### config.mk
export PLATFORM = asap7
export DESIGN_NAME = cpu_bus_unit
export DESIGN_NICKNAME = d
export VERILOG_FILES = /design/src/rtl/cpu_pkg.sv /design/src/rtl/cpu_fetch_buf.sv /design/src/rtl/cpu_bus_unit.sv
export SDC_FILE = /design/constraint.sdc
export NUM_CORES = 1
export LEC_CHECK = 0
export BUFFER_PORTS_ARGS = -buffer_cell BUFx2_ASAP7_75t_R
export CORE_UTILIZATION = 27
export CORNER = BC
export DETAILED_ROUTE_END_ITERATION = 12
export GPL_ROUTABILITY_DRIVEN = 0
export HOLD_SLACK_MARGIN = 8.0
export MAX_ROUTING_LAYER = M5
export SKIP_CTS_REPAIR_TIMING = 1
export SYNTH_ARGS = -nofsm -noshare
export SYNTH_HDL_FRONTEND = slang
export SYNTH_SLANG_ARGS = --single-unit
### constraint.sdc
# times in ps, capacitances in fF
create_clock -name clk -period 301 [get_ports clk]
set_input_delay 15.05 -clock clk [delete_from_list [all_inputs] [get_ports clk]]
set_output_delay 15.05 -clock clk [all_outputs]
set_load 10 [all_outputs]
### src/rtl/cpu_pkg.sv
// Shared definitions for the MIPS core bus interface unit.
// Holds the default bus widths and the bus FSM state encoding.
package cpu_pkg;

    localparam int CPU_DATA_W = 16;
    localparam int CPU_ADDR_W = 16;

    localparam logic [2:0] ST_IDLE   = 3'd0;
    localparam logic [2:0] ST_D_REQ  = 3'd1;
    localparam logic [2:0] ST_D_WAIT = 3'd2;
    localparam logic [2:0] ST_I_REQ  = 3'd3;
    localparam logic [2:0] ST_I_WAIT = 3'd4;

    typedef enum logic [2:0] {
        IDLE   = ST_IDLE,
        D_REQ  = ST_D_REQ,
        D_WAIT = ST_D_WAIT,
        I_REQ  = ST_I_REQ,
        I_WAIT = ST_I_WAIT
    } bus_state_t;

endpackage

### src/rtl/cpu_fetch_buf.sv
// One-entry fetch buffer: remembers the last completed instruction fetch
// so a repeated fetch of the same address is answered without a bus access.
// A completed data write to the buffered address invalidates the entry.
// Only instantiated when CPU_BUS_FETCH_BUF_EN is defined.
module cpu_fetch_buf
    import cpu_pkg::*;
#(
    parameter int DATA_W = CPU_DATA_W,
    parameter int ADDR_W = CPU_ADDR_W
) (
    input  logic              clk,
    input  logic              reset,
    input  logic [ADDR_W-1:0] lookup_addr,
    input  logic              fill_en,
    input  logic [ADDR_W-1:0] fill_addr,
    input  logic [DATA_W-1:0] fill_data,
    input  logic              inv_en,
    input  logic [ADDR_W-1:0] inv_addr,
    output logic              hit,
    output logic [DATA_W-1:0] word
);

    logic              valid;
    logic [ADDR_W-1:0] tag;
    logic [DATA_W-1:0] data;

    // Fill on a completed fetch, drop the entry when a store overwrites it.
    always_ff @(posedge clk or negedge reset) begin
        if (!reset) begin
            valid <= 1'b0;
            tag   <= '0;
            data  <= '0;
        end else if (fill_en) begin
            valid <= 1'b1;
            tag   <= fill_addr;
            data  <= fill_data;
        end else if (inv_en && (inv_addr == tag)) begin
            valid <= 1'b0;
        end
    end

    assign hit  = valid && (tag == lookup_addr);
    assign word = data;

endmodule

### src/rtl/cpu_bus_unit.sv
// Bus interface unit for the pipelined MIPS core.
// Merges the instruction-fetch and data-memory ports onto one single-port
// request/grant/response bus, with at most one transaction outstanding,
// and stalls the pipeline while an access is pending.
// Optional feature macro: CPU_BUS_FETCH_BUF_EN (one-entry fetch buffer).
// Reset is asynchronous and active-low on the port named reset.
module cpu_bus_unit
    import cpu_pkg::*;
#(
    parameter int DATA_W = CPU_DATA_W,
    parameter int ADDR_W = CPU_ADDR_W
) (
    input  logic              clk,
    input  logic              reset,
    input  logic              if_req,
    input  logic [ADDR_W-1:0] if_addr,
    output logic [DATA_W-1:0] if_rdata,
    output logic              if_valid,
    input  logic              mem_rd,
    input  logic              mem_wr,
    input  logic [ADDR_W-1:0] mem_addr,
    input  logic [DATA_W-1:0] mem_wdata,
    output logic [DATA_W-1:0] mem_rdata,
    output logic              mem_done,
    output logic              stall,
    output logic              bus_req,
    output logic              bus_we,
    output logic [ADDR_W-1:0] bus_addr,
    output logic [DATA_W-1:0] bus_wdata,
    input  logic              bus_gnt,
    input  logic              bus_rvalid,
    input  logic [DATA_W-1:0] bus_rdata
);

    bus_state_t        state;
    bus_state_t        next_state;
    logic [ADDR_W-1:0] cap_addr;
    logic              cap_we;
    logic [DATA_W-1:0] cap_wdata;
    logic              data_req;
    logic              start_d;
    logic              start_i;
    logic              fetch_done;
    logic              buf_serve;
    logic              buf_hit;
    logic [DATA_W-1:0] buf_word;

    assign data_req = mem_rd | mem_wr;

`ifdef CPU_BUS_FETCH_BUF_EN
    cpu_fetch_buf #(
        .DATA_W (DATA_W),
        .ADDR_W (ADDR_W)
    ) u_fetch_buf (
        .clk         (clk),
        .reset       (reset),
        .lookup_addr (if_addr),
        .fill_en     (fetch_done),
        .fill_addr   (cap_addr),
        .fill_data   (bus_rdata),
        .inv_en      (mem_done && cap_we),
        .inv_addr    (cap_addr),
        .hit         (buf_hit),
        .word        (buf_word)
    );
`else
    assign buf_hit  = 1'b0;
    assign buf_word = '0;
`endif

    // Data wins over fetch in IDLE; a buffered fetch never needs the bus.
    assign start_d = (state == IDLE) && data_req;
    assign start_i = (state == IDLE) && !data_req && if_req && !buf_hit;

    // State register plus registered bus request and captured bus fields.
    always_ff @(posedge clk or negedge reset) begin
        if (!reset) begin
            state     <= IDLE;
            bus_req   <= 1'b0;
            cap_addr  <= '0;
            cap_we    <= 1'b0;
            cap_wdata <= '0;
        end else begin
            state   <= next_state;
            bus_req <= (next_state == D_REQ) || (next_state == I_REQ);
            if (start_d) begin
                cap_addr  <= mem_addr;
                cap_we    <= mem_wr;
                cap_wdata <= mem_wdata;
            end else if (start_i) begin
                cap_addr  <= if_addr;
                cap_we    <= 1'b0;
                cap_wdata <= '0;
            end
        end
    end

    // Next-state logic: request until granted, wait for the response, return.
    always_comb begin
        next_state = state;
        case (state)
            IDLE: begin
                if (start_d) begin
                    next_state = D_REQ;
                end else if (start_i) begin
                    next_state = I_REQ;
                end
            end
            D_REQ:   if (bus_gnt)    next_state = D_WAIT;
            D_WAIT:  if (bus_rvalid) next_state = IDLE;
            I_REQ:   if (bus_gnt)    next_state = I_WAIT;
            I_WAIT:  if (bus_rvalid) next_state = IDLE;
            default: next_state = IDLE;
        endcase
    end

    // Completion strobes and returned data; a redirected fetch drops its response.
    always_comb begin
        mem_done   = (state == D_WAIT) && bus_rvalid;
        fetch_done = (state == I_WAIT) && bus_rvalid && (if_addr == cap_addr);
        buf_serve  = (state == IDLE) && if_req && buf_hit;
        mem_rdata  = '0;
        if_rdata   = '0;
        if (mem_done) begin
            mem_rdata = bus_rdata;
        end
        if (fetch_done) begin
            if_rdata = bus_rdata;
        end else if (buf_serve) begin
            if_rdata = buf_word;
        end
        if_valid = fetch_done | buf_serve;
        stall    = (data_req & ~mem_done) | (if_req & ~if_valid);
    end

    assign bus_we    = cap_we;
    assign bus_addr  = cap_addr;
    assign bus_wdata = cap_wdata;

endmodule

Yosys cells after proc, flatten, opt, wreduce, memory -nomap -nowiden
Cells that the tools add are included.

word-level totals
  output and inout port bits = 69
  register bits after elaboration = 37
  logic and storage cells = 43

cells by class
  equal/unequal tests = 7
  reductions and logical operators = 11
  multiplexer cells = 14
  bitwise gates (word level) = 6

operator list
  kind                  number
  $mux W16              6
  $eq A16 B16 Y1        1
  $mux W3               5
  $pmux W3 S4           1
  $eq A3 B2 Y1 const B  3
  $eq A3 B1 Y1 const B  2
  $logic_and A1 B1 Y1   6
  $eq A3 B3 Y1 const B  1
  $logic_not A3 Y1      1
  $and A1 B1 Y1         2
  $mux W1               2
  $not A1 Y1            2
  $or A1 B1 Y1          2
  $reduce_bool A2 Y1    1
  $reduce_or A2 Y1      1
  $logic_not A1 Y1      1
  $logic_or A1 B1 Y1    1

Depth between registers and ports, before layout
Gate-level depths: netlist of the first run.

  depth after elaboration = 9
  gate-level depth with buffers = 6
  depth with buffers taken out = 4

Worst setup path before layout of the first run
OpenSTA, ideal clock, no wires.

  path type = register to output
  start point = reg cap_addr[9] (netlist: bus_addr[9])
  end point = out if_rdata[10]
  path slack = 88.6 ps
  required time = 286.0 ps
  data arrival time = 197.4 ps
  stages on the path, launching flop included = 6
  cell sequence = DFFASRHQNx1 XOR2x2 AND4x1 AND3x1 BUFx3 AND4x1

on the way
  longest elaborated chain between the ends = 3

RTL lines
  item                      line                 source
  start: declaration        cpu_bus_unit.sv:37   logic [ADDR_W-1:0] cap_addr;
  start signal: assignment  cpu_bus_unit.sv:87   cap_addr <= mem_addr;
  start signal: assignment  cpu_bus_unit.sv:91   cap_addr <= if_addr;
  $eq A16 B16 Y1            cpu_bus_unit.sv:120  fetch_done = (state == I_WAIT) && bus_rvalid && (if_addr == cap_addr);
  $logic_and A1 B1 Y1       cpu_bus_unit.sv:120
  $mux W16                  cpu_bus_unit.sv:127  if (fetch_done) begin
  end: declaration          cpu_bus_unit.sv:17   output logic [DATA_W-1:0] if_rdata,

Every way passes these cells.

Worst setup path after layout of the first run
  start point = reg cap_addr[9] (netlist: bus_addr[9])
  end point = out if_rdata[14]

Same word-level chain as after synthesis.

==> results of run 1 <==
## power by group
| part | switching, mW | internal (mW) |
|---|---|---|
| Combinational | 0.558 | 0.382 |
| Sequential | 0.0522 | 0.284 |
| Clock | 0.0670 | 0.0659 |
| Total | 0.678 | 0.731 |
## cell type report
cell class                      count  area [µm²]  area share (%)
Inverter                           40        1.75            3.33
Clock buffer                        6       0.744            1.42
Multi-Input combinational cell    117        14.7            27.9
Clock inverter                      2       0.160           0.305
Tap cell                           78        2.27            4.33
Sequential cell                    36        13.6            26.0
Tie cell                           36        1.57            3.00
Timing Repair Buffer              243        17.7            33.8
## worst max path at each step
stage / end / slack [ps] / depth (start not counted)
finish: if_rdata[14] / 35 / 5
global route: if_rdata[13] / 26 / 5
CTS: if_rdata[14] / 35 / 5
detailed placement: if_rdata[14] / 82 / 5
global placement: if_rdata[12] / 85 / 5
floorplan: if_rdata[10] / 89 / 5
## kinds of logic after synthesis
group | after synthesis | share of synthesized area (%)
compound gates | 44 | 20.7
xor+xnor | 16 | 8.22
other cells | 1 | 0.140
flops | 36 | 43.7
buf+inv | 53 | 9.16
simple gates | 57 | 18.1
## worst reg2reg max path, stage delays in order (launching register included)
cell and delay, ps:
DFFASRHQNx1 63, AND3x2 28, OA21x2 16, AOI21x1 29, BUFx3 32, AO222x2 39, BUFx2 13
## flip-flops by register name, indices dropped and copies added (netlist names)
| register | cells |
|---|---|
| bus_addr | 16 |
| bus_req | 1 |
| bus_we | 1 |
| bus_wdata | 16 |
| state | 2 |
## metrics by stage
stage	power [mW]	setup WS [ps]	hold slack, ps	instances
after global routing	1.45	25.7	-6.76	558
final	1.41	34.7	-7.87	558
after CTS	1.28	34.8	-16.7	456
after detailed placement	1.15	82.4	30.5	448
after floorplan	1.00	88.6	-1.85	242
after global placement	1.15	85.1	30.4	448
## cell usage after synthesis, types with 2 or more instances
cell,count,area (µm²)
NOR2x1,2,0.175
NAND2x1,2,0.175
BUFx2,8,0.583
OA211x2,2,0.233
AO222x2,16,2.80
AO21x1,4,0.350
AND3x1,7,0.612
DFFASRHQNx1,36,13.6
AND2x2,16,1.40
BUFx3,3,0.262
AND4x1,23,2.35
AO31x2,2,0.467
INVx1,40,1.75
XOR2x2,16,2.57
AO22x1,17,2.23
OR2x2,2,0.175
## layer usage
layer	vias up	part of all wire, %
M3	251	45
M2	1741	38
M4	54	13
M5	0	4.6
M6	0	0
M1	1250	-
M7	-	0
==> metrics.csv, run 1 <==
metric,value,unit
synthArstFlopShare,100,%
final_core_utilization,46.7,%
cts-root-buf,BUFx4,
die_area,163,µm²
synth_cell_types,27,
via_per_inst,5.91,
ys_ff_latch,36,
vdd_drop_max,0.00627,V
grt_pass1_wl,1.35,mm
final-hold-violation-count,29,
final_area,52.5,µm²
period_share,88.5,%
cts-htree-levels,2,
avgSynthCellArea,0.151,µm²
crit_path_cell_trace,"XOR2x2, AND4x1, AND3x1, AND4x1, BUFx2",
io_pins,140,
final_antenna_net_count,0,
rsz0062_at_grt,false,
max_cap_violations,0,
worst_r2r_path_depth,6,
worstMarginPinSlew,123,ps
worstPathMaxFanout,17,
violations,negative hold slack,
die_w,12.7,µm
powerDensity,26800,mW/mm²
wl_per_cell,1.73,µm
die_h,12.7,µm
reg2reg_to,bus_addr[0],
dr_total_vias,3296,
critical-path-top-delay-family,simple AND/OR/NAND/NOR gates,
use_m3,11.2,%
crit_top_cell,AND4x1,
wl,965,µm
netlist_area,31.2,µm²
layout_min_cycle_time,266,ps
antennaDiodeCount,0,
grtUsagem4,3.76,%
use_m2,14.7,%
drive_gt1_share,64.4,%
min_path_type,primary input to async pin,
area_growth,68.4,%
critPathCaptureType,primary output,
cp_slowest_cell,DFFASRHQNx1,
postPlaceCellArea,44.2,µm²
max_stage_delay,53,ps
layout_commonest_cell,BUFx2,
fin_setup_tns,0,ps
startpoint_type,flip-flop,
firstDrtPassIters,3,
setup.worst_path.start,bus_addr[9],
grt_max_degree,37,
yosys_warnings,1,
nNetsFinal,550,
wirelength_m2,362,µm
path_class,flip-flop to primary output,
crit_buf_inv,1,
m4WireLength,125,µm
holdWs,-7.87,ps
core_area,113,µm²
start_util,27.7,%
synthFlopType,DFFASRHQNx1,
r2r-start,bus_req,
busiest_layer,M2,
grt_pass1_vias,2693,
dp_hpwl,695,µm
port_buffers,139,
drc,0,
fmax,3750,MHz
clk_path_buf_depth,2,
outcome,"finished, violations left",
power.leakage,26.1,nW
setup_violations,0,
slew_headroom,61.6,%
drt_iter0_markers,45,
clock_sinks,36,
grt.total_usage,8.36,%
seq_area_frac_synth,43.7,%
cts_made_buffers,5,
crit_required,286,ps
path_clk_slew,18,ps
cp.arrival,251,ps
clock_latency,42,ps
final_cell_mix,"241 x BUFx2, 40 x INVx1, 36 x DFFASRHQNx1, 36 x TIEHIx1, 23 x AND4x1",
m3_length,432,µm
nFillCells,545,
grt-ovfl-total,0,
fin_skew,1.87,ps
maxSlewViolCount,0,
synthCells,207,
rrSetupSlack,68,ps
tritoncts,built,
rows,39,
Power figures use the tool's default switching activity.
==> run 2, diff against run 1 <==
ABC_AREA = 1   (was unset)
==> metrics.csv, run 2 <==
metric,value,unit,change
yosys_warnings,1,,unchanged
synthCells,223,,was 207
worstPathMaxFanout,17,,unchanged
outcome,"finished, violations left",,unchanged
powerDensity,26800,mW/mm²,about the same
synth_area_leaders,"DFFASRHQNx1 41%, AO22x1 6.7%, AOI22x1 6.5%, AND2x2 6.0%, OAI21x1 5.9%",,"was DFFASRHQNx1 44%, AO222x2 9.0%, XOR2x2 8.2%, AND4x1 7.5%, AO22x1 7.1%"
slew_headroom,53.3,%,was 61.6%
avgSynthCellArea,0.150,µm²,was 0.151 µm²
period_share,88.3,%,was 88.5%
firstDrtPassIters,2,,was 3
io_pins,140,,unchanged
yosys.area.top_type_share,40.8,%,was 43.7%
start_util,28.0,%,was 27.7%
violations,negative hold slack,,unchanged
synth_common_cells,"37 x INVx1, 36 x DFFASRHQNx1, 23 x AND2x2",,"was 40 x INVx1, 36 x DFFASRHQNx1, 23 x AND4x1"
holdWs,-17.4,ps,was -7.87 ps
critical-path-top-delay-family,simple AND/OR/NAND/NOR gates,,unchanged
max_stage_delay,57,ps,was 53 ps
final_cell_mix,"244 x BUFx2, 37 x INVx1, 36 x DFFASRHQNx1, 36 x TIEHIx1, 23 x AND2x2",,"was 241 x BUFx2, 40 x INVx1, 36 x DFFASRHQNx1, 36 x TIEHIx1, 23 x AND4x1"
power.leakage,29.2,nW,was 26.1 nW
cp_slowest_cell,DFFASRHQNx1,,unchanged
die_w,13.1,µm,was 12.7 µm
grt_max_degree,37,,unchanged
nNetsFinal,571,,was 550
netlist_area,33.4,µm²,was 31.2 µm²
dr_total_vias,3132,,was 3296
grt_pass1_wl,1.30,mm,was 1.35 mm
synth_cell_types,32,,was 27
drt_iter0_markers,51,,was 45
seq_area_frac_synth,40.8,%,was 43.7%
synth.most_common_cell,INVx1,,unchanged
rsz0062_at_grt,false,,unchanged
critPathCaptureType,primary output,,unchanged
drc,0,,unchanged
rows,40,,was 39
clock_sinks,36,,unchanged
synthFlopType,DFFASRHQNx1,,unchanged
clock_latency,42,ps,about the same
m3_length,401,µm,was 432 µm
min_path_type,primary input to async pin,,unchanged
m4WireLength,86,µm,was 125 µm
ys_ff_latch,36,,unchanged
fin_setup_tns,0,ps,unchanged
tritoncts,built,,unchanged
drive_gt1_share,63.3,%,was 64.4%
vdd_drop_max,0.00891,V,was 0.00627 V
area_growth,63.9,%,was 68.4%
layout_commonest_cell,BUFx2,,unchanged
synthArstFlopShare,100,%,unchanged
wirelength_m2,407,µm,was 362 µm
die_h,13.1,µm,was 12.7 µm
final_area,54.8,µm²,was 52.5 µm²
setup_violations,0,,unchanged
cp.arrival,251,ps,about the same
wl_per_cell,1.61,µm,was 1.73 µm
postPlaceCellArea,46.4,µm²,was 44.2 µm²
setup.worst_path.start,state[1],,was bus_addr[9]
grt-ovfl-total,0,,unchanged
startpoint_type,flip-flop,,unchanged
via_per_inst,5.39,,was 5.91
crit_path_cell_trace,"NAND2x2, NOR2x2, NAND2x2, NOR2x2, NAND3x2, NOR2x2, AND2x4, BUFx2",,"was XOR2x2, AND4x1, AND3x1, AND4x1, BUFx2"
crit_top_cell,NOR2x2,,was AND4x1
nFillCells,589,,was 545
crit_buf_inv,1,,unchanged
antennaDiodeCount,0,,unchanged
r2r-start,bus_req,,unchanged
crit_required,286,ps,about the same
synth_area_leader_cell,DFFASRHQNx1,,unchanged
clk_path_buf_depth,2,,unchanged
grt.total_usage,7.51,%,was 8.36%
layout_min_cycle_time,266,ps,about the same
worstMarginPinSlew,149,ps,was 123 ps
dp_hpwl,663,µm,was 695 µm
wl,938,µm,was 965 µm
cts_made_buffers,5,,unchanged
maxSlewViolCount,0,,unchanged
fin_skew,1.89,ps,was 1.87 ps
path_class,flip-flop to primary output,,unchanged
cts-root-buf,BUFx4,,unchanged
grt_pass1_vias,2594,,was 2693
cts-htree-levels,2,,unchanged
core_area,120,µm²,was 113 µm²
die_area,172,µm²,was 163 µm²
max_cap_violations,0,,unchanged
path_clk_slew,18,ps,about the same
final-hold-violation-count,20,,was 29
final_antenna_net_count,0,,unchanged
fmax,3760,MHz,was 3750 MHz
port_buffers,139,,unchanged
==> run 2: changes by cell type after synthesis, sizes merged, moves of 10 or more <==
cell	before	now
AND4	23	0
AND2	16	33
OAI21	0	17
AO222	16	0
AOI22	0	15
NOR2	2	15
NAND2	2	12
XOR2	16	6
==> run 2: where the power goes <==
part / internal [mW] / switching (mW) / total, mW
Sequential: 0.287 / 0.0679 / 0.354
Clock: 0.0610 / 0.0656 / 0.127
Combinational: 0.378 / 0.610 / 0.989
==> run 2: logic make-up (layout without fill, tap and decap cells) <==
logic type / after synthesis / in the layout / share of synthesized area [%]
xor gates and xnor gates: 14 / 14 / 6.72
DFF: 36 / 36 / 40.8
other: 1 / 36 / 0.131
AOI/OAI and AO/OA: 56 / 56 / 21.7
and+or+nand+nor: 65 / 65 / 21.4
buffers and inverters: 51 / 294 / 9.29
==> run 2: cell type report <==
cell class / count / area (µm²) / share of cell area, %
clock buffer: 7 / 0.758 / 1.38
inverter: 43 / 2.06 / 3.75
tap: 80 / 2.33 / 4.26
tie: 36 / 1.57 / 2.87
multi-input combinational: 135 / 16.6 / 30.4
sequential: 36 / 13.6 / 24.9
timing repair buffer: 243 / 17.7 / 32.3
clock inverter: 1 / 0.0875 / 0.160
==> run 2: worst paths after layout <==
kind	end	slack (ps)	depth (start not counted)
hold / removal	bus_addr[3]	-17	1
hold reg to reg	bus_addr[13]	43	1
min in group clk	bus_addr[13]	-14	3
setup / recovery	if_rdata[14]	35	8
setup reg to reg	bus_addr[15]	65	8
max in group asynchronous	bus_we	276	1
==> run 2: through the flow <==
step / utilization (%) / total power [mW] / instances / worst slack, ps
finish: 45.8 / 1.47 / 581 / 35.3
global route: 45.8 / 1.52 / 581 / 24.5
CTS: 39.5 / 1.33 / 477 / 34.9
detailed placement: 38.8 / 1.21 / 469 / 81.8
global placement: 38.8 / 1.21 / 469 / 85.8
floorplan: - / 1.05 / 258 / 96.3
==> run 2: per-layer routing <==
metal,part of all wire (%),up-vias,global-route usage [%]
M7,0,-,-
M6,0,0,-
M5,4.6,0,2.17
M4,9.2,51,2.33
M3,43,216,9.21
M2,43,1633,15.0
M1,-,1232,-
